$ cat src/rtl/fft_frame_buffer.sv
// Serial-to-parallel frame store feeding the FFT core: fills DEPTH samples, publishes them
// on o_frame and holds until acknowledged. Define FFT_FRAME_PINGPONG_EN for a two-bank build.
module fft_frame_buffer #(
    parameter int WIDTH  = 16,
    parameter int DEPTH  = 16,
    parameter int ADDR_W = $clog2(DEPTH)
) (
    input  logic                   i_clk,
    input  logic                   i_rst_n,
    input  logic [WIDTH-1:0]       i_word,
    input  logic                   i_valid,
    output logic                   o_ready,
    input  logic                   i_flush,
    output logic [DEPTH*WIDTH-1:0] o_frame,
    output logic                   o_frame_valid,
    input  logic                   i_frame_ack,
    output logic [ADDR_W:0]        o_fill_count
);

`ifdef FFT_FRAME_PINGPONG_EN
    localparam int BANKS = 2;
    typedef enum logic [1:0] {ST_FILL, ST_FULL2} state_t;
`else
    localparam int BANKS = 1;
    typedef enum logic [1:0] {ST_FILL, ST_HOLD} state_t;
`endif
    localparam int SLOTS  = BANKS * DEPTH;
    localparam int SLOT_W = $clog2(SLOTS);
    localparam logic [ADDR_W-1:0] WPTR_ONE = 1;
    localparam logic [ADDR_W:0]   FILL_ONE = 1;
    localparam logic [ADDR_W-1:0] WPTR_LAST = ADDR_W'(DEPTH - 1);

    state_t                 state_q, state_d;
    logic [ADDR_W-1:0]      wptr_q, wptr_d;
    logic [ADDR_W:0]        fill_q, fill_d;
    logic [WIDTH-1:0]       mem_q [SLOTS];
    logic [WIDTH-1:0]       mem_d [SLOTS];
    logic [DEPTH*WIDTH-1:0] frame_q, frame_d;
    logic                   frame_valid_q, frame_valid_d;
    logic [SLOT_W-1:0]      base;
    logic                   accept;
    logic                   last;
    logic                   publish;

`ifdef FFT_FRAME_PINGPONG_EN
    logic bank_q, bank_d;
    assign base = {bank_q, {ADDR_W{1'b0}}};
`else
    assign base = '0;
`endif

    // Handshake: a sample transfers on any rising edge where i_valid && o_ready (and no
    // flush); o_frame_valid stays high until an edge with i_frame_ack high retires it.
    assign o_ready       = i_rst_n && (state_q == ST_FILL);
    assign accept        = o_ready && i_valid && !i_flush;
    assign last          = accept && (wptr_q == WPTR_LAST);
    assign o_frame       = frame_q;
    assign o_frame_valid = frame_valid_q;
    assign o_fill_count  = fill_q;

    always_comb begin
        state_d       = state_q;
        wptr_d        = wptr_q;
        fill_d        = fill_q;
        mem_d         = mem_q;
        frame_d       = frame_q;
        frame_valid_d = frame_valid_q;
        publish       = 1'b0;
`ifdef FFT_FRAME_PINGPONG_EN
        bank_d        = bank_q;
`endif

        if (accept) begin
            mem_d[base + SLOT_W'(wptr_q)] = i_word;
            wptr_d = wptr_q + WPTR_ONE;
            fill_d = fill_q + FILL_ONE;
        end
        if (i_flush && state_q == ST_FILL) begin
            wptr_d = '0;
            fill_d = '0;
        end

        case (state_q)
            ST_FILL: begin
`ifdef FFT_FRAME_PINGPONG_EN
                if (i_frame_ack) frame_valid_d = 1'b0;
                // A completed bank waits in FULL2 only if the previous frame is still
                // held and not being retired on this very edge.
                if (last) begin
                    if (!frame_valid_q || i_frame_ack) publish = 1'b1;
                    else                              state_d = ST_FULL2;
                end
`else
                if (last) begin
                    publish = 1'b1;
                    state_d = ST_HOLD;
                end
`endif
            end
`ifdef FFT_FRAME_PINGPONG_EN
            ST_FULL2: begin
                if (i_frame_ack) begin
                    publish = 1'b1;
                    state_d = ST_FILL;
                end
            end
`else
            ST_HOLD: begin
                if (i_frame_ack) begin
                    frame_valid_d = 1'b0;
                    state_d       = ST_FILL;
                end
            end
`endif
            default: state_d = ST_FILL;
        endcase

        // Publishing reads the post-write view so the final sample lands in the same edge.
        if (publish) begin
            for (int k = 0; k < DEPTH; k++) begin
                frame_d[k*WIDTH +: WIDTH] = mem_d[base + SLOT_W'(k)];
            end
            frame_valid_d = 1'b1;
            wptr_d        = '0;
            fill_d        = '0;
`ifdef FFT_FRAME_PINGPONG_EN
            bank_d        = ~bank_q;
`endif
        end
    end

    always_ff @(posedge i_clk) begin
        if (!i_rst_n) begin
            state_q       <= ST_FILL;
            wptr_q        <= '0;
            fill_q        <= '0;
            frame_q       <= '0;
            frame_valid_q <= 1'b0;
            for (int i = 0; i < SLOTS; i++) mem_q[i] <= '0;
`ifdef FFT_FRAME_PINGPONG_EN
            bank_q        <= 1'b0;
`endif
        end else begin
            state_q       <= state_d;
            wptr_q        <= wptr_d;
            fill_q        <= fill_d;
            frame_q       <= frame_d;
            frame_valid_q <= frame_valid_d;
            mem_q         <= mem_d;
`ifdef FFT_FRAME_PINGPONG_EN
            bank_q        <= bank_d;
`endif
        end
    end

endmodule

$ cat config.mk
export PLATFORM = asap7
export DESIGN_NAME = fft_frame_buffer
export DESIGN_NICKNAME = d
export VERILOG_FILES = /design/src/rtl/fft_frame_buffer.sv
export SDC_FILE = /design/constraint.sdc
export NUM_CORES = 1
export LEC_CHECK = 0
export BUFFER_PORTS_ARGS = -buffer_cell BUFx2_ASAP7_75t_R
export CORE_ASPECT_RATIO = 0.9
export CORE_MARGIN = 1.5
export CORE_UTILIZATION = 30
export CORNER = TC
export CTS_CLUSTER_DIAMETER = 20
export DETAILED_ROUTE_END_ITERATION = 8
export PLACE_DENSITY_LB_ADDON = 0.15
export SLEW_MARGIN = 20
export SYNTH_ARGS = -nofsm -noshare
export SYNTH_HDL_FRONTEND = slang
export SYNTH_SLANG_ARGS = --single-unit
$ cat constraint.sdc
# times in ps, capacitances in fF
create_clock -name i_clk -period 360 [get_ports i_clk]
set_input_delay 36 -clock i_clk [delete_from_list [all_inputs] [get_ports i_clk]]
set_output_delay 36 -clock i_clk [all_outputs]
set_load 10 [all_outputs]
# After elaboration in Yosys (flattened, before gate mapping)
# Cells that the tools add are included.
dict set report word_totals {
  regBits 524
  output_inout_bits 263
  word_cells 56
}
dict set report op_classes {
  add_sub_neg 2
  order_cmp 2
  n_eq_ne 4
  muxes 12
  n_bitwise 2
  reduce_logical 13
}
# cell n
set ops {}
lappend ops {{256-bit bitwise mux} 1}
lappend ops {{256-bit two-way mux} 1}
lappend ops {{16-bit demux with 4-bit select} 1}
lappend ops {{16-bit two-way mux} 1}
lappend ops {{1-bit logical AND} 6}
lappend ops {{5-bit by 1-bit adder with 5-bit output, second input constant} 1}
lappend ops {{5-bit greater-or-equal comparator, second input constant} 1}
lappend ops {{5-bit by 1-bit < comparator with 1-bit output, second input constant} 1}
lappend ops {{1-bit two-way mux} 5}
lappend ops {{4-bit inverter with 5-bit output} 1}
lappend ops {{4-bit by 1-bit adder with 4-bit output, second input constant} 1}
lappend ops {{4-bit == test, second input constant} 1}
lappend ops {{2-bit two-way mux} 2}
lappend ops {{2-bit != test, second input constant} 2}
lappend ops {{2-bit case mux with 2 select lines} 1}
lappend ops {{2-bit AND reduction} 2}
lappend ops {{2-bit nonzero test} 2}
lappend ops {{3-bit OR reduction} 1}
lappend ops {{2-bit by 1-bit == test with 1-bit output, second input constant} 1}
lappend ops {{2-bit logical NOT} 1}
lappend ops {{1-bit logical NOT} 1}
lappend ops {{1-bit inverter} 1}

# Logic depth before layout (Yosys ltp)
# Gate-level depths: netlist of run 1.
dict set report depth {
  depth_word 9
  depth_mapped 8
  depth_no_buf 5
}

# Worst setup path before layout of run 1
# OpenSTA, ideal clock, no wires.
dict set report synth_timing {
  path_kind {flip-flop to flip-flop}
  from {register state_q[0]}
  to {register mem_q[81] in the netlist's numbering}
  setup_time_ps 20.1
  t_arrival_ps 273.2
  required_ps 339.9
  slack_ps 66.7
  stages_incl_launch_ff 8
  path_buffers 2
  period_less_slack_ps 293.3
  path_cell_list {DFFHQNx1 -> AND2x2 -> AND5x1 -> BUFx3 -> NAND3x1 -> BUFx2 -> NAND2x1 -> OA211x2}
}
dict set report synth_via {
  elab_chain_len 5
}
# item line_no
set synth_rtl {}
lappend synth_rtl {{start: declaration} 33} ;# state_t state_q, state_d;
lappend synth_rtl {{start signal: assignment} 144} ;# state_q <= state_d;
lappend synth_rtl {{2-bit logical NOT} 54} ;# assign o_ready = i_rst_n && (state_q == ST_FILL);
lappend synth_rtl {{1-bit logical AND} 54}
lappend synth_rtl {{1-bit logical AND (2 in a row)} 55} ;# assign accept = o_ready && i_valid && !i_flush;
lappend synth_rtl {{256-bit two-way mux} 73} ;# if (accept) begin
lappend synth_rtl {{end signal: assignment} 149} ;# mem_q <= mem_d;
lappend synth_rtl {{end: declaration} 36} ;# logic [WIDTH-1:0] mem_q [SLOTS];
# Every way passes these cells.
# A chain may end at the register's enable or synchronous reset.

# Worst setup path in the final report of run 1
dict set report layout_timing {
  from {register state_q[0]}
  to {register mem_q[152] in the netlist's numbering}
}
# The elaborated chain is that of the path after synthesis.

==> flow_summary.yaml, run 1 <==
floorplanning:
  fp.dieArea_sq_mm: 0.00116
  fp.dieH_microns: 32.4
  die_w_microns: 35.7
  ios: 284
  row_count: 108
  start_util_pct: 30.3
  fp.coreArea_sq_um: 953
power:
  leakage_nw: 341
  power.density_mw_per_mm2: 9500
  ir_drop_mv: 5.14
sta:
  layout_setup_ws_ps: 17.7
  hold-worst-slack_ps: 6.80
  rsz0062_at_grt: "false"
  relSlewSlack_pct: 45.6
  period_needed_ps: 342
  tightest_slew_ps: 174
  fmax_mhz: 2920
  hold_viol_final: 0
  drv_slew: 0
  setup_viol: 0
  fin_tns_setup_ps: 0
  fin_skew_ps: 11.9
  fin_crit_sh_pct: 95.1
job:
  max_cap_viol_count: 0
placement:
  place_ws_ps: 27.1
  hpwl_mm: 4.84
  io_buffers: 283
  dpl-instance-area_sq_um: 308
  gp_congestion: 0.537
layout:
  final_layout_size_suffix_gt1_share_pct: 37.8
  num_antenna_cells: 0
  fin_nets: 2345
  area_growth_pct: 12.1
  fin_area_sq_um: 324
  final_util_pct: 34.0
route:
  viasPerCell: 7.34
  vias: 19200
  wl_per_cell_microns: 2.98
  drt_first_iter_violations: 414
  wl_mm: 7.80
  drtAntennaViolNets: 0
  drt-pass1-iter-count: 4
  drc: 0
run_status:
  status: "complete, no violations"
clock_tree:
  clock_latency_ps: 105
  cts_num_sinks: 507
  clk_pin_slew_ps: 18
  clock_path_buffers: 3
  htree_levels: 1
  postCtsSetupBuffers: 0
  cts_buffers: 30
  cts_root_buf: "BUFx8"
  cts_tree: "done"
setup_path:
  rrSetupSlack_ps: 18
  cp-end-kind: "register"
  worstSetupPathType: "reg -> reg"
  crit_path_start_kind: "register"
  worstPathMaxFanout: 32
  cp.arrival_ps: 426
  r2r-end: "mem_q[152]"
  worstRegToRegCells: 8
  required_ps: 444
  rr_startpoint: "state_q[0]"
logic_synthesis:
  synthCells: 2131
  ys_seq_area_share_pct: 51.1
  syn_avg_cell_area_sq_um: 0.136
  ys_ff_latch: 507
  synth_cell_types: 26
  syn-num-nets: 2152
  synth_area_sq_um: 289
  ys.warnings.count: 1
grt:
  grt_max_degree: 256
  grt_pass1_vias: 16900
  grt_util_all_layers_pct: 7.80
  grt_pass1_wl_mm: 11.1
  overflow: 0
worst_hold_path:
  min_from: "i_word[10]"
  hold_depth: 2
  hp-class: "in -> reg"
  hold_end: "mem_q[26]"
[layer usage]
metal	global-route usage, %	wire (microns)	up-vias	share of wire, %
M5	1.25	239	0	3.1
M3	15.0	3540	905	45
M6	0	0	0	0
M2	19.8	3500	10800	45
M1	-	-	7335	-
M4	1.87	517	207	6.6
M7	0	0	-	0
[worst max path at each step]
stage | startpoint | end | slack [ps] | cells past startpoint
after floorplan | state_q[0] | mem_q[81] | 67 | 7
after global placement | state_q[0] | mem_q[26] | 29 | 7
after detailed placement | state_q[0] | mem_q[22] | 27 | 7
after CTS | state_q[0] | mem_q[148] | 26 | 8
after global routing | state_q[0] | mem_q[157] | 8 | 8
final | state_q[0] | mem_q[152] | 18 | 8
[metrics by stage]
step,power (mW),std cells
floorplan,1.78,2131
global placement,1.80,2551
detailed placement,1.80,2551
CTS,3.10,2613
global route,3.15,2618
finish,3.08,2618
[report_power, final]
group          switching (mW)  internal [mW]
Combinational          0.0581         0.0172
Sequential            0.00216           1.67
Clock                   0.621          0.711
Total                   0.681           2.40
[synthesized netlist by cell type]
cell	instances	area, sq um
NAND2x1	193	16.9
NAND2x2	2	0.292
NOR2x1	52	4.55
OR3x2	1	0.102
AOI21x1	126	14.7
BUFx6f	16	2.33
BUFx2	137	9.99
OR2x2	3	0.262
OA21x2	190	19.4
OA211x2	213	24.8
BUFx4f	2	0.233
BUFx3	30	2.62
DFFHQNx1	507	148
AO22x1	16	2.10
OR3x1	15	1.31
INVx1	325	14.2
NAND3x1	2	0.321
AND5x1	2	0.233
NOR2x2	2	0.292
OAI21x1	1	0.117
OR5x1	2	0.233
AO21x1	164	14.3
XNOR2x2	3	0.481
AND2x2	70	6.12
AND3x1	38	3.32
OR4x1	19	1.94
[cell usage in the layout, fill, tap and decap left out, types with 2 or more instances in the layout]
cell type	n
BUFx16f	28
DFFHQNx1	507
OA21x2	190
BUFx24	5
AND2x2	70
OR2x2	3
AO21x1	164
NAND2x2	2
BUFx8	4
BUFx6f	17
NAND3x1	2
AO22x1	16
OR5x1	2
OA211x2	213
XNOR2x2	3
BUFx3	31
AOI21x1	126
NAND2x1	193
BUFx2	295
BUFx4f	5
AND3x1	38
OR4x1	19
BUFx10	9
NOR2x2	2
OR3x1	15
NOR2x1	52
AND5x1	2
INVx3	3
CKINVDCx5p33	2
INVx1	324
[cells by family after synthesis]
group,Yosys count,synth area share [%]
AOI/OAI and AO/OA,710,26.1
DFF,507,51.1
buffers and inverters,510,10.2
xor gates and xnor gates,3,0.166
and+or+nand+nor,401,12.4
[critical path, stage by stage, from the launching register on]
cell and delay [ps]:
DFFHQNx1 63, BUFx3 28, AND2x2 22, AND5x1 60
BUFx3 36, NAND3x1 18, BUFx6f 31, NAND2x1 20
OA211x2 29
[what timing repair did]
action,in CTS,in global routing
resized for setup,0,0
hold buffers,7,1
hold endpoints to repair,5,15
[layout make-up]
class                   count  area [sq um]
clock buffers              48          12.1
inverters                 325          14.3
fillers                  4436           628
repair buffers            346          28.9
well taps                 271          7.90
clock inverters             7          1.36
multi-input cells        1114           112
flip-flops and latches    507           148
[sequential cells by signal (all words and copies together), names as in the netlist]
| name | flops |
|---|---|
| mem_q | 240 |
| o_fill_count | 5 |
| o_frame | 256 |
| o_frame_valid | 1 |
| state_q | 1 |
| wptr_q | 4 |
Power figures use the tool's default switching activity.
==> run 2: changes to the inputs <==
Settings changed: CORE_UTILIZATION 30 to 47, PLACE_DENSITY_LB_ADDON 0.15 to 0.12.
==> flow_summary.yaml, run 2 (synthesis results as in run 1) <==
placement:
  hpwl_mm: 4.22
  io_buffers: 283
  dpl-instance-area_sq_um: 306
  gp_congestion: 0.557
floorplanning:
  fp.coreArea_sq_um: 606
  start_util_pct: 47.7
  ios: 284
  die_w_microns: 29.1
  fp.dieH_microns: 26.5
  row_count: 86
  fp.dieArea_sq_um: 773
power:
  ir_drop_mv: 4.34
  power.density_mw_per_mm2: 9180
  leakage_nw: 338
route:
  drt_first_iter_violations: 473
  wl_m3_mm: 3.18
  drtAntennaViolNets: 0
  wl_m2_mm: 2.92
  wl_per_cell_microns: 2.70
  viasPerCell: 7.66
  wl_m4_microns: 622
  drc: 0
  wl_mm: 6.90
  vias: 19600
  drt-pass1-iter-count: 4
clock_tree:
  clk_pin_slew_ps: 21
  cts_num_sinks: 507
  cts_buffers: 27
  clock_path_buffers: 3
  cts_root_buf: "BUFx8"
  htree_levels: 1
  clock_latency_ps: 100
  cts_tree: "done"
grt:
  grt_pass1_vias: 17100
  grt_max_degree: 176
  overflow: 0
  grt_util_all_layers_pct: 10.3
  grt_pass1_wl_mm: 10.2
sta:
  period_needed_ps: 355
  relSlewSlack_pct: 25.1
  tightest_slew_ps: 240
  fmax_mhz: 2810
  fin_skew_ps: 10.0
  fin_tns_setup_ps: 0
  rsz0062_at_grt: "false"
  hold-worst-slack_ps: 4.98
  fin_crit_sh_pct: 98.7
  setup_viol: 0
  hold_viol_final: 0
  drv_slew: 0
layout:
  final_layout_size_suffix_gt1_share_pct: 37.6
  fin_area_sq_um: 320
  area_growth_pct: 10.8
  fin_nets: 2340
  largest_reg_flops: 256
  num_antenna_cells: 0
  final_common_cell: "DFFHQNx1"
  final_cell_mix: "DFFHQNx1 (506), INVx1 (324), BUFx2 (295)"
setup_path:
  crit_slowest_cell: "DFFHQNx2"
  cp-startpoint: "state_q[0]"
  worstSetupPathType: "reg -> reg"
  path_cells: "NAND2x2, OR4x1, OR3x1, BUFx10, AO21x1, AOI21x1"
  required_ps: 445
  crit_end: "o_frame[4]"
  rr_startpoint: "state_q[0]"
  worstPathMaxFanout: 85
  rrSetupSlack_ps: 5
  cp.arrival_ps: 440
  critPathMaxStageDelay_ps: 72
  worstRegToRegCells: 6
  r2r-end: "o_frame[4]"
  crit_path_start_kind: "register"
  cp-end-kind: "register"
worst_hold_path:
  hp-class: "in -> reg"
  hold_depth: 2
job:
  max_cap_viol_count: 0
run_status:
  status: "complete, no violations"
-- run 2: changes by cell type in the layout (fill, tap and decap cells not counted), moves of 3 or more --
cell	previous run	this run
BUFx3	31	26
BUFx6f	17	20
BUFx16f	28	24
INVx3	3	8
BUFx4f	5	2
BUFx10	9	5
-- run 2: where the power goes --
group	internal, mW	total (mW)	switching, mW
clock network	0.611	1.20	0.584
registers	1.67	1.67	0.00250
logic	0.0173	0.0737	0.0561
total	2.30	2.94	0.643
-- run 2: worst min-delay path by stage --
stage | from | endpoint | slack [ps]
after detailed placement | mem_q[216] | o_frame[40] | 55
final | i_word[5] | o_frame[245] | 5
after CTS | i_word[12] | o_frame[252] | 2
after global routing | i_word[13] | o_frame[253] | 3
after global placement | mem_q[26] | o_frame[234] | 54
after floorplan | i_frame_ack | state_q[0] | 46
-- run 2: final cells by class --
class                      count  area [sq um]
clock buffer                  38          10.2
clock inverter                10          1.08
fill                        3097           285
inverter                     325          14.2
multi-input combinational   1115           112
sequential                   507           148
tap                          216          6.30
timing repair buffer         343          28.6
-- run 2: repair_timing --
item / in CTS / in global routing
pin swaps: 1 / 1
gates resized for setup: 0 / 1
cloned: 1 / 0
hold buffers: 6 / 3
hold endpoints to repair: 5 / 7
setup endpoints to repair: 1 / 24
setup buffers: 0 / 0
-- run 2: per-stage QoR --
| step | utilization [%] | total power, mW | cells | setup WS (ps) |
|---|---|---|---|---|
| 3_5_place_dp | 50.6 | 1.80 | 2492 | 12.8 |
| 2_1_floorplan | - | 1.78 | 2131 | 66.7 |
| 3_3_place_gp | 50.6 | 1.80 | 2492 | 16.3 |
| 5_1_grt | 52.9 | 2.99 | 2554 | 1.99 |
| 4_1_cts | 52.5 | 2.94 | 2547 | 4.66 |
| 6_report | 52.9 | 2.94 | 2554 | 4.75 |
-- run 2: critical path: cells and delay by family (launching register included) --
kind,cells,cell delay [ps]
simple gates,3,119
flops,1,72
compound gates,2,64
buf+inv,1,36
-- run 2: metal layers --
layer | vias up | GRT usage (%) | part of all wire [%]
M7 | - | 0 | 0
M5 | 0 | 1.53 | 2.5
M1 | 7324 | - | -
M3 | 1175 | 19.8 | 46
M4 | 217 | 2.70 | 9.0
M2 | 10900 | 26.0 | 42
M6 | 0 | 0 | 0
==> run 3: changes to the inputs <==
Settings changed: ABC_CLOCK_PERIOD_IN_PS set to 360, SETUP_SLACK_MARGIN set to 20.0.
==> flow_summary.yaml, run 3 (synthesis results as in run 1) <==
setup_path:
  cp-end-kind: "register"
  worstSetupPathType: "reg -> reg"
  required_ps: 445
  worstPathMaxFanout: 85
  crit_path_start_kind: "register"
  cp.arrival_ps: 424
floorplanning:
  start_util_pct: 47.7
  fp.coreArea_sq_um: 606
  die_w_microns: 29.1
  fp.dieArea_sq_um: 773
  fp.dieH_microns: 26.5
  row_count: 86
  ios: 284
layout:
  final_layout_size_suffix_gt1_share_pct: 37.7
  regArea_sq_um: 148
  fin_cells: 2556
  fin_nets: 2342
  area_growth_pct: 10.9
  largest_reg_flops: 256
  final_common_cell: "DFFHQNx1"
  multi_input_area_sq_um: 112
  final_cell_mix: "DFFHQNx1 (506), INVx1 (324), BUFx2 (295)"
  nFillCells: 3097
  num_antenna_cells: 0
placement:
  hpwl_mm: 4.22
  io_buffers: 283
  gp_congestion: 0.557
  place_inst: 2492
clock_tree:
  htree_levels: 1
  cts_num_sinks: 507
  cts_root_buf: "BUFx8"
  cts_tree: "done"
  clk_pin_slew_ps: 20
  clock_latency_ps: 101
  cts_buffers: 27
  clock_path_buffers: 3
power:
  power.total_mw: 2.94
  power.density_mw_per_mm2: 9170
  leakage_nw: 339
  ir_drop_mv: 4.35
sta:
  fin_skew_ps: 10.1
  drv_slew: 0
  fin_crit_sh_pct: 94.3
  relSlewSlack_pct: 33.1
  fmax_mhz: 2950
  hold_viol_final: 0
  period_needed_ps: 340
  fin_tns_setup_ps: 0
  tightest_slew_ps: 214
  setup_viol: 0
  rsz0062_at_grt: "true"
route:
  vias: 19500
  drt_first_iter_violations: 473
  wl_mm: 6.89
  wl_per_cell_microns: 2.70
  top_layer: "M5"
  drt-pass1-iter-count: 4
  viasPerCell: 7.63
  wl_m2_mm: 2.90
  wl_m3_mm: 3.18
  drtAntennaViolNets: 0
  drc: 0
  wl_m4_microns: 631
grt:
  grt_pass1_wl_mm: 10.1
  overflow: 0
  grt_pass1_vias: 17100
  grt_util_all_layers_pct: 10.3
  grt_max_degree: 176
worst_hold_path:
  hp-class: "in -> reg"
job:
  max_cap_viol_count: 0
run_status:
  status: "complete, no violations"
run 3: layout make-up:
type | instances | area share [%]
repair buffers | 345 | 9.00
well taps | 216 | 1.96
inverters | 325 | 4.44
multi-input cells | 1115 | 35.0
clock buffers | 38 | 3.19
flip-flops and latches | 507 | 46.1
clock inverters | 10 | 0.336
run 3: path summary, 6_finish.rpt:
kind,startpoint,end,slack (ps),depth (start not counted)
setup / recovery,state_q[0],o_frame[4],20,6
hold / removal,i_word[5],o_frame[245],6,2
setup reg to reg,state_q[0],o_frame[4],20,6
hold reg to reg,mem_q[218],o_frame[42],44,1
run 3: what timing repair did:
item | in CTS | in global routing
hold endpoints to repair | 5 | 7
pin swaps | 1 | 3
setup buffers | 0 | 2
gates cloned | 1 | 0
resized for setup | 4 | 2
endpoints found under the setup margin | 19 | 49
hold buffers | 6 | 3
run 3: critical path: stages, from the launching register on:
cell	delay, ps
DFFHQNx2	68
NAND2x2	16
OR4x1	55
OR3x2	50
BUFx16f	29
AO21x1	48
AOI21x1	14
run 3: metal layers:
metal	GRT usage, %	up-vias
M7	0	-
M6	0	0
M5	1.53	0
M4	2.70	217
M3	19.8	1129
M2	26.0	10800
M1	-	7328
run 3: report_power, final:
part | internal (mW) | switching (mW) | leakage, nW
logic | 0.0173 | 0.0561 | 211
registers | 1.67 | 0.00250 | 111
clock network | 0.611 | 0.584 | 16.9
run 3: per-stage QoR:
step	setup slack, ps	cell area (sq um)	util [%]	hold WS, ps
2_1_floorplan	66.7	289	-	45.5
3_3_place_gp	16.3	306	50.6	54.2
3_5_place_dp	12.8	306	50.6	54.6
4_1_cts	22.3	318	52.6	1.60
5_1_grt	18.6	321	52.9	2.96
6_report	20.5	321	52.9	5.94
